**config.mk**
```make
export PLATFORM = asap7
export DESIGN_NAME = and_or_rr_arbiter
export DESIGN_NICKNAME = d
export VERILOG_FILES = /design/src/rtl/and_or_rr_arbiter.sv
export SDC_FILE = /design/constraint.sdc
export NUM_CORES = 1
export LEC_CHECK = 0
export BUFFER_PORTS_ARGS = -buffer_cell BUFx2_ASAP7_75t_R
export CORE_AREA = 1.2 1.2 7.9 6.8
export CORNER = TC
export CTS_CLUSTER_DIAMETER = 15
export DETAILED_ROUTE_END_ITERATION = 10
export DIE_AREA = 0 0 9.1 8
export PLACE_DENSITY_LB_ADDON = 0.2
export SLEW_MARGIN = 10
export SYNTH_ARGS = -nofsm -noshare
export SYNTH_HDL_FRONTEND = slang
export SYNTH_SLANG_ARGS = --single-unit
```
**constraint.sdc**
```tcl
# times in ps, capacitances in fF
create_clock -name clk -period 222 [get_ports clk]
set_input_delay 44.4 -clock clk [delete_from_list [all_inputs] [get_ports clk]]
set_output_delay 44.4 -clock clk [all_outputs]
set_load 2 [all_outputs]
```
**src/rtl/and_or_rr_arbiter.sv**
```systemverilog
// Round-robin arbiter sharing one registered (a & b) | c unit among N_REQ requesters.
// Each operation runs IDLE -> EXEC -> DONE, returning the result with a one-cycle ack.
module and_or_rr_arbiter #(
    parameter int N_REQ = 4,
    parameter int WIDTH = 1
) (
    input  logic                         clk,
    input  logic                         rst_n,
    input  logic [N_REQ-1:0]             req,
    input  logic [N_REQ*WIDTH-1:0]       op_a,
    input  logic [N_REQ*WIDTH-1:0]       op_b,
    input  logic [N_REQ*WIDTH-1:0]       op_c,
    output logic [N_REQ-1:0]             gnt,
    output logic [N_REQ-1:0]             ack,
    output logic [WIDTH-1:0]             result,
    output logic [$clog2(N_REQ)-1:0]     result_id,
    output logic                         busy
);
    localparam int IDW = $clog2(N_REQ);

    typedef enum logic [1:0] {S_IDLE, S_EXEC, S_DONE} state_t;

    state_t             state_q, state_d;
    logic [N_REQ-1:0]   gnt_q, gnt_d;
    logic [N_REQ-1:0]   ack_q, ack_d;
    logic [WIDTH-1:0]   result_q, result_d;
    logic [IDW-1:0]     rid_q, rid_d;
    logic               busy_q, busy_d;
    logic [IDW-1:0]     last_q, last_d;
    logic [IDW-1:0]     win_q, win_d;
    logic [WIDTH-1:0]   a_q, b_q, c_q;

    logic               found;
    logic [IDW-1:0]     win_idx;
    logic [IDW:0]       sum;
    logic [IDW-1:0]     cand;
    logic [WIDTH-1:0]   a_sel, b_sel, c_sel;

    // Winner search: first set req bit starting at last+1, wrapping at N_REQ.
    always_comb begin
        found   = 1'b0;
        win_idx = '0;
        sum     = '0;
        cand    = '0;
        for (int off = 1; off <= N_REQ; off++) begin
            sum = {1'b0, last_q} + (IDW+1)'(off);
            if (sum >= (IDW+1)'(N_REQ)) begin
                sum = sum - (IDW+1)'(N_REQ);
            end
            cand = sum[IDW-1:0];
            if (!found && req[cand]) begin
                found   = 1'b1;
                win_idx = cand;
            end
        end
    end

    always_comb begin
        a_sel = '0;
        b_sel = '0;
        c_sel = '0;
        for (int i = 0; i < N_REQ; i++) begin
            if (win_idx == IDW'(i)) begin
                a_sel = op_a[i*WIDTH +: WIDTH];
                b_sel = op_b[i*WIDTH +: WIDTH];
                c_sel = op_c[i*WIDTH +: WIDTH];
            end
        end
    end

    always_comb begin
        state_d  = state_q;
        gnt_d    = gnt_q;
        ack_d    = '0;
        result_d = result_q;
        rid_d    = rid_q;
        busy_d   = busy_q;
        last_d   = last_q;
        win_d    = win_q;
        unique case (state_q)
            S_IDLE: begin
                if (found) begin
                    gnt_d          = '0;
                    gnt_d[win_idx] = 1'b1;
                    win_d          = win_idx;
                    busy_d         = 1'b1;
                    state_d        = S_EXEC;
                end
            end
            S_EXEC: begin
                result_d = (a_q & b_q) | c_q;
                rid_d    = win_q;
                ack_d    = gnt_q;
                last_d   = win_q;
                state_d  = S_DONE;
            end
            S_DONE: begin
                gnt_d   = '0;
                busy_d  = 1'b0;
                state_d = S_IDLE;
            end
            default: begin
                gnt_d   = '0;
                busy_d  = 1'b0;
                state_d = S_IDLE;
            end
        endcase
    end

    always_ff @(posedge clk) begin
        if (!rst_n) begin
            state_q  <= S_IDLE;
            gnt_q    <= '0;
            ack_q    <= '0;
            result_q <= '0;
            rid_q    <= '0;
            busy_q   <= 1'b0;
            last_q   <= IDW'(N_REQ - 1);
            win_q    <= '0;
        end else begin
            state_q  <= state_d;
            gnt_q    <= gnt_d;
            ack_q    <= ack_d;
            result_q <= result_d;
            rid_q    <= rid_d;
            busy_q   <= busy_d;
            last_q   <= last_d;
            win_q    <= win_d;
        end
    end

    // Operands are only meaningful after a grant, so they carry no reset.
    always_ff @(posedge clk) begin
        if (state_q == S_IDLE && found) begin
            a_q <= a_sel;
            b_q <= b_sel;
            c_q <= c_sel;
        end
    end

    assign gnt       = gnt_q;
    assign ack       = ack_q;
    assign result    = result_q;
    assign result_id = rid_q;
    assign busy      = busy_q;

endmodule

```
==> results of run 1 <==
registers in the layout, summed over array words and instances, names as in the netlist:
signal     flops
a_q            1
ack            4
b_q            1
busy           1
c_q            1
gnt            4
last_q         2
result         1
result_id      2
state_q        2
win_q          2
cell usage after synthesis (all sizes together), types with 2 or more instances:
library cell  number
INV               27
DFFHQN            21
AND2              11
OA211              9
NAND2              7
AO21               6
NOR2               6
AO32               5
AND4               4
BUF                4
AOI211             3
AOI221             3
OR3                3
OR4                3
AND3               2
AO221              2
AO222              2
AO22               2
AO31               2
final timing paths:
path	slack (ps)	endpoint	cells past startpoint
worst max-delay path	-20	b_q$_DFFE_PP_	5
worst min register to register	53	ack[0]$_SDFF_PN0_	1
worst max register to register	-20	b_q$_DFFE_PP_	5
worst min-delay path	26	gnt[0]$_SDFFE_PN0P_	2
where the power goes:
part	internal [mW]	total (mW)	leakage [nW]	switching, mW
registers	0.131	0.140	4.70	0.00865
logic	0.0601	0.108	14.6	0.0475
clock network	0.0328	0.0686	0.512	0.0357
total	0.224	0.316	19.8	0.0919
worst max-delay path, delay by kind of cell (launching register included):
family,cells,cell delay (ps)
compound gates,3,106
simple gates,2,67
flops,1,70
layer usage:
metal,share of wire,track usage
M2,0.39,0.129
M3,0.45,0.103
M4,0.085,0.0232
M5,0.070,0.0262
M6,0,0
M7,0,0
timing repair:
action	4_1_cts	5_1_grt
endpoints found under the hold margin	0	0
resized for setup	3	3
pin swaps	6	10
endpoints found under the setup margin	8	8
setup buffers	1	3
logic make-up (layout without fill, tap and decap cells):
| logic type | after synthesis | after routing | synth area share |
|---|---|---|---|
| compound gates | 37 | 37 | 0.313 |
| simple gates | 38 | 38 | 0.214 |
| buf+inv | 31 | 92 | 0.0996 |
| flops | 21 | 21 | 0.374 |
cells in the final DEF (no fill, tap or decap), drive strengths merged:
master,n
AOI211,3
NAND2,7
AND4,4
NAND3,1
BUF,65
INV,27
OR3,3
OA211,9
AO32,5
AO211,1
AND2,11
AOI21,1
OA21,1
OR4,3
AO222,2
AOI221,3
AO221,2
AND3,2
NOR2,6
AO22,2
AO31,2
AO21,6
OR2,1
DFFHQN,21
area by class of cell:
cell class | count | area [um2]
Inverter | 27 | 1.20
Clock buffer | 4 | 0.423
Sequential cell | 21 | 6.12
Timing Repair Buffer | 61 | 5.21
Multi-Input combinational cell | 75 | 8.69
Tap cell | 40 | 1.17
Fill cell | 192 | 13.1
==> results.cfg, run 1 <==
[worst_setup_path]
r2r_start = last_q[1]$_SDFFE_PN1P_
critPathLaunch = last_q[1]$_SDFFE_PN1P_
cp_max_fo = 5
cp-start-kind = flip-flop
critPathRequiredTime_ps = 271
slowest_delay_ps = 70
crit_path_end_kind = flip-flop
path_cells = AND2x2 > AO21x2 > AO222x2 > OA211x2 > OR4x1
criticalPathCategory = reg2reg
cp_slowest_cell = DFFHQNx1
arrival_ps = 291

[job]
cap_viol_max_count = 0

[timing]
rsz0062_at_grt = yes
finalHoldViolations = 0
setup_viol = 7
hold-worst-slack_ps = 25.7
tightestPinTransition_ps = 54.3
finalSetupTns_ps = -116
fin_skew_ps = 3.95
fin_crit_ps = 242
max_freq_mhz = 4120
fin_crit_sh = 1.09
relSlewSlack = 0.830
worst_slack_ps = -20.5
maxSlewViolCount = 0

[synth]
ys_types = 27
netlist_area_um2 = 16.4
synth_top_area_frac = 0.374
synthTopCellsByArea = DFFHQNx1, INVx1, OA211x2
ys_ff_latch = 21
ys_seq_area_frac = 0.374
syn-instance-count = 127
synth_flop_cell = DFFHQNx1
yosys.area.top_type = DFFHQNx1
ys_async_sr_fraction = 0
syn_area_per_cell_um2 = 0.129
ys_warn_count = 1
syn_nets = 145

[clock_tree]
cts_root_buf = BUFx2
cts_tree = done
path_clk_slew_ps = 38
insertion_delay_ps = 48
cts_max_level = 1
clock-sinks = 21
cts_buffers = 3
cts_hold_buf = 0
clockBufferDepth = 2

[final_layout]
finalInstanceArea_um2 = 22.8
diodes = 0
final_util = 0.636
syn2layout_area_growth_pct = 39.1
layout.cells.non_filler = 228
nNetsFinal = 207
drive_above_1_share = 0.521

[run_status]
status = finished, violations left
violations = negative setup slack

[min_path]
min_path_type = in2reg
holdCritStartpoint = rst_n

[placed_design]
dp_hpwl_um = 268
place_inst = 220
placement.io_buffers = 29
pre_cts_ws_ps = -27.0
gp_congestion = 0.494
place_area_um2 = 21.8

[route]
avgRoutedWirePerCell_um = 1.44
wl_m2_um = 128
dr.pass1.iters = 2
drt_iter0_drc = 18
drc = 0
vias = 1352
wl_m3_um = 148
routed_wl_um = 329
ant_nets = 0
via_per_inst = 5.93
wl_m4_um = 28

[pwr]
powerDensity_nw_per_um2 = 13900
finalPower_mw = 0.316
vdd_drop_max_v = 0.00427
p_leak_nw = 19.8

[floorplan]
die_height_um = 8
io_pins = 30
start_util = 0.457
dieArea_um2 = 72.8
die_w_um = 9.10
num_rows = 20
core_um2 = 35.9

[global_routing]
track_usage = 0.0570
grt_pass1_wl_um = 542
overflow = 0
grt_pass1_vias = 1335
grt_max_degree = 13
No activity file was read; power rests on OpenSTA's default activity.
==> inputs of run 2 (changes only) <==
CORE_AREA = 1 1 8.1 6.2   (was 1.2 1.2 7.9 6.8)
DIE_AREA = 0 0 9.1 7.2   (was 0 0 9.1 8)
==> results.cfg, run 2 (synthesis gave the netlist of run 1 again) <==
[pwr]
finalPower_mw = 0.312
p_leak_nw = 19.2
vdd_drop_max_v = 0.00341
powerDensity_nw_per_um2 = 14000
p_sw_mw = 0.0905
switching_share = 0.290
p_int_mw = 0.221
power_frac_seq = 0.448
p_comb_frac = 0.334
clkPwrFrac = 0.218

[timing]
max_freq_mhz = 4140
setup_viol = 8
maxSlewViolCount = 0
fin_crit_ps = 242
worst_slack_ps = -19.8
tightestPinTransition_ps = 52.2
fin_skew_ps = 4.85
rsz0062_at_grt = yes
fin_crit_sh = 1.09
relSlewSlack = 0.837
finalHoldViolations = 0
hold-worst-slack_ps = 25.3

[placed_design]
placement.io_buffers = 29
place_area_um2 = 21.2
place_inst = 210
gp_congestion = 0.528
dp_hpwl_um = 265

[worst_setup_path]
cp-start-kind = flip-flop
critPathRequiredTime_ps = 261
criticalPathCategory = reg2reg
crit_path_end_kind = flip-flop
path_cells = BUFx3 > AO22x2 > BUFx3 > AOI221x1 > AND4x1 > OR4x1
crit-reg2reg-capture = a_q$_DFFE_PP_
cp_max_fo = 6
cp_slowest_cell = DFFHQNx1
arrival_ps = 281
crit_path_frequent_cell = BUFx3
slowest_delay_ps = 69
r2r_setup_slack_ps = -20
crit_buf_inv = 2
path_delay_family = flip-flops
ff2ff_path_depth = 6
r2r_start = last_q[1]$_SDFFE_PN1P_

[final_layout]
multiInputGateArea_um2 = 8.69
nNetsFinal = 204
drive_above_1_share = 0.514
final_cell_mix = BUFx2, INVx1, BUFx3
layout.cells.non_filler = 221
final_common_cell = BUFx2
syn2layout_area_growth_pct = 36.1
finalInstanceArea_um2 = 22.3
fill_cells = 196
diodes = 0
ff_latch_area_um2 = 6.12
final_util = 0.649

[route]
via_per_inst = 6.26
vias = 1383
avgRoutedWirePerCell_um = 1.51
dr.pass1.iters = 2
ant_nets = 0
drc = 0
drt_iter0_drc = 8
routed_wl_um = 334

[global_routing]
overflow = 0
track_usage = 0.0677
grt_pass1_wl_um = 554
grt_max_degree = 13
grt_pass1_vias = 1250

[floorplan]
core_um2 = 34.4
start_util = 0.477
die_height_um = 7.20
die_w_um = 9.10
dieArea_um2 = 65.5
num_rows = 18
io_pins = 30

[min_path]
holdPathStages = 2
hold_path_end = gnt[0]$_SDFFE_PN0P_
min_path_type = in2reg
holdCritStartpoint = rst_n

[run_status]
violations = negative setup slack
status = finished, violations left

[clock_tree]
cts_buffers = 3
clock-sinks = 21
clockBufferDepth = 2
cts_tree = done
path_clk_slew_ps = 39
cts_max_level = 1
insertion_delay_ps = 48
cts_hold_buf = 0
cts_root_buf = BUFx2

[job]
cap_viol_max_count = 0
-- run 2: final cells by class --
cell class | count | area share
Tap cell | 36 | 0.0471
Multi-Input combinational cell | 75 | 0.390
Inverter | 27 | 0.0536
Clock buffer | 4 | 0.0190
Timing Repair Buffer | 58 | 0.216
Sequential cell | 21 | 0.275
-- run 2: worst reg2reg max path: stages (launching register included) --
cell	delay [ps]
DFFHQNx1	69
BUFx3	26
AO22x2	33
BUFx3	23
AOI221x1	28
AND4x1	37
OR4x1	17
-- run 2: per-layer routing --
metal | vias to the layer above | track usage | routed length (um)
M3 | 66 | 0.122 | 147
M7 | - | 0 | 0
M1 | 565 | - | -
M5 | 0 | 0.0224 | 15
M4 | 21 | 0.0299 | 33
M6 | 0 | 0 | 0
M2 | 731 | 0.159 | 137
-- run 2: through the flow --
step / setup TNS [ps] / setup WS (ps)
finish: -131 / -19.8
global placement: -136 / -24.1
CTS: -106 / -18.9
global route: -195 / -28.3
detailed placement: -161 / -28.8
floorplan: -56.9 / -20.0
-- run 2: power groups by stage --
| stage | clock network, mW | registers (mW) | logic (mW) |
|---|---|---|---|
| 3_3_place_gp | 0 | 0.145 | 0.0951 |
| 4_1_cts | 0.0684 | 0.140 | 0.101 |
| 5_1_grt | 0.0720 | 0.141 | 0.109 |
| 6_report | 0.0678 | 0.140 | 0.104 |
| 2_1_floorplan | 0 | 0.144 | 0.0657 |
| 3_5_place_dp | 0 | 0.145 | 0.0961 |
-- run 2: timing repair --
action                     4_1_cts  5_1_grt
hold endpoints to repair         0        0
cloned                           0        0
resized for setup                4        0
pin swaps                        5        8
setup endpoints to repair        8        8
setup buffers                    4        3
-- run 2: worst max-delay path by stage --
stage / startpoint / to / slack, ps / depth (start not counted)
global placement: req[3] / c_q$_DFFE_PP_ / -24 / 6
detailed placement: req[3] / c_q$_DFFE_PP_ / -29 / 6
floorplan: last_q[1]$_SDFFE_PN1P_ / c_q$_DFFE_PP_ / -20 / 6
global route: last_q[1]$_SDFFE_PN1P_ / a_q$_DFFE_PP_ / -28 / 6
CTS: last_q[1]$_SDFFE_PN1P_ / c_q$_DFFE_PP_ / -19 / 5
finish: last_q[1]$_SDFFE_PN1P_ / a_q$_DFFE_PP_ / -20 / 6
==> inputs of run 3 (changes only) <==
ABC_AREA = 1   (was default)
CORE_AREA = 1 1 8.9 6.8   (was 1 1 8.1 6.2)
DIE_AREA = 0 0 9.9 7.8   (was 0 0 9.1 7.2)
==> results.cfg, run 3 <==
[synth]
ys_seq_area_frac = 0.284
synth_flop_cell = DFFHQNx1
yosys.area.top_type = DFFHQNx1
synth_top_area_frac = 0.284
syn_area_per_cell_um2 = 0.120
synthTopCellsByArea = DFFHQNx1, NAND2x1, NOR2x1
synth_compound_area_frac = 0.184
synth_fa_ha_area_frac = 0
yosys.area_share.simple = 0.421
ys_types = 28
ys_async_sr_fraction = 0
ys_warn_count = 1
ys_ff_latch = 21
synth_comb_area_leader = simple AND/OR/NAND/NOR gates
synth_xor_area_frac = 0.00744
netlist_area_um2 = 21.6
netlist_top_cells_count = INVx1, NAND2x1, DFFHQNx1, NOR2x1
syn_nets = 198
syn-instance-count = 180

[route]
drt_iter0_drc = 15
wl_m4_um = 33
drc = 0
ant_nets = 0
vias = 1635
wl_m3_um = 173
wl_m2_um = 164
avgRoutedWirePerCell_um = 1.35
routed_wl_um = 388
dr.pass1.iters = 2
via_per_inst = 5.70

[timing]
rsz0062_at_grt = yes
fin_skew_ps = 3.37
relSlewSlack = 0.792
max_freq_mhz = 3220
fin_crit_ps = 310
setup_viol = 11
finalHoldViolations = 0
maxSlewViolCount = 0
worst_slack_ps = -88.4
hold-worst-slack_ps = 15.6
fin_crit_sh = 1.40
tightestPinTransition_ps = 66.6

[worst_setup_path]
r2r_setup_slack_ps = -88
crit-reg2reg-capture = b_q$_DFFE_PP_
arrival_ps = 349
slowest_delay_ps = 64
critPathRequiredTime_ps = 260
critPathLaunch = last_q[0]$_SDFFE_PN1P_
crit_path_end_kind = flip-flop
timing.critical_path.to = b_q$_DFFE_PP_
cp-start-kind = flip-flop
ff2ff_path_depth = 10
cp_max_fo = 7
r2r_start = last_q[0]$_SDFFE_PN1P_
cp_slowest_cell = DFFHQNx1
path_cells = BUFx6f > XOR2x2 > NOR2x1 > NOR2x2 > AOI21x1 > OAI21x1 > NAND2x1 > NAND2x1 > NOR2x1 > OAI21x1
criticalPathCategory = reg2reg

[final_layout]
final_common_cell = BUFx2
final_util = 0.632
syn2layout_area_growth_pct = 30.0
diodes = 0
drive_above_1_share = 0.429
final_cell_mix = BUFx2, BUFx3, INVx1
layout.cells.non_filler = 287
fill_cells = 257
nNetsFinal = 264

[placed_design]
placement.io_buffers = 29
dp_hpwl_um = 321
gp_congestion = 0.483
place_inst = 273

[global_routing]
grt_max_degree = 15
grt_pass1_wl_um = 668
track_usage = 0.0659
grt_pass1_vias = 1613
overflow = 0

[clock_tree]
clock-sinks = 21
cts_root_buf = BUFx2
cts_buffers = 3
cts_max_level = 1
path_clk_slew_ps = 35
cts_hold_buf = 0
clockBufferDepth = 2
cts_tree = done
insertion_delay_ps = 47

[floorplan]
die_w_um = 9.90
die_height_um = 7.80
start_util = 0.486
io_pins = 30
num_rows = 21
dieArea_um2 = 77.2
core_um2 = 44.4

[pwr]
powerDensity_nw_per_um2 = 18200
vdd_drop_max_v = 0.00434
p_leak_nw = 24.2

[min_path]
min_path_type = in2reg
holdCritStartpoint = op_c[3]

[run_status]
status = finished, violations left
violations = negative setup slack

[job]
cap_viol_max_count = 0
==> run 3: changes by cell type in the layout (fill, tap and decap cells not counted), moves of 8 or more <==
cell	delta
NOR2x2	+8
AND3x1	+11
NAND2x1	+19
OAI21x1	+12
NOR2x1	+13
==> run 3: worst min-delay path by stage <==
stage                                   end  slack [ps]  depth (start not counted)
finish                        c_q$_DFFE_PP_          16                          3
global route                  c_q$_DFFE_PP_          12                          3
CTS                           c_q$_DFFE_PP_          14                          3
detailed placement        ack[2]$_SDFF_PN0_          63                          2
global placement          ack[3]$_SDFF_PN0_          63                          2
floorplan           state_q[0]$_SDFFE_PN0P_          52                          1
==> run 3: per-layer routing <==
metal  global-route usage  vias to the layer above  part of all wire
M1                      -                      698                 -
M2                  0.148                      847              0.42
M7                      0                        -                 0
M6                      0                        0                 0
M3                  0.132                       74              0.45
M5                 0.0212                        0             0.039
M4                 0.0203                       16             0.085
==> run 3: kinds of logic (layout without fill, tap and decap cells) <==
family	Yosys count	after routing
buffers and inverters	35	100
AOI/OAI and AO/OA	36	36
xor gates and xnor gates	1	1
DFF	21	21
and+or+nand+nor	87	87
==> run 3: critical path, delay by kind of cell, from the launching register on <==
family                    cells  cell delay (ps)
and+or+nand+nor               5               92
buffers and inverters         1               28
DFF                           1               64
AOI/OAI and AO/OA             3               65
xor gates and xnor gates      1               47
==> run 3: power breakdown <==
part           total (mW)  internal [mW]  leakage, nW  switching [mW]
Combinational       0.301          0.134         19.2           0.167
Clock              0.0516         0.0184        0.273          0.0332
Sequential          0.159          0.149         4.70         0.00990
==> run 3: per-stage QoR <==
stage	power, mW	TNS (ps)	instance area [um2]	worst slack, ps
final	0.511	-814	28.0	-88.4
after detailed placement	0.443	-829	26.7	-97.8
after global routing	0.532	-919	28.0	-99.5
after floorplan	0.382	-629	21.7	-79.9
after global placement	0.439	-788	26.7	-89.1
after CTS	0.510	-795	27.8	-86.9
==> run 3: cell type report <==
cell class              count  area [um2]  share of cell area
multi-input cells         124        13.3               0.475
inverters                  31        1.52              0.0541
repair buffers             65        5.55               0.198
well taps                  42        1.22              0.0437
flip-flops and latches     21        6.12               0.218
clock buffers               4       0.292              0.0104
==> run 3: repair_timing <==
| item | in CTS | in global routing |
|---|---|---|
| gates resized for setup | 2 | 0 |
| gates cloned | 1 | 0 |
| endpoints found under the setup margin | 11 | 11 |
| setup buffers | 6 | 3 |
| hold endpoints to repair | 0 | 0 |
| pin swaps | 15 | 9 |
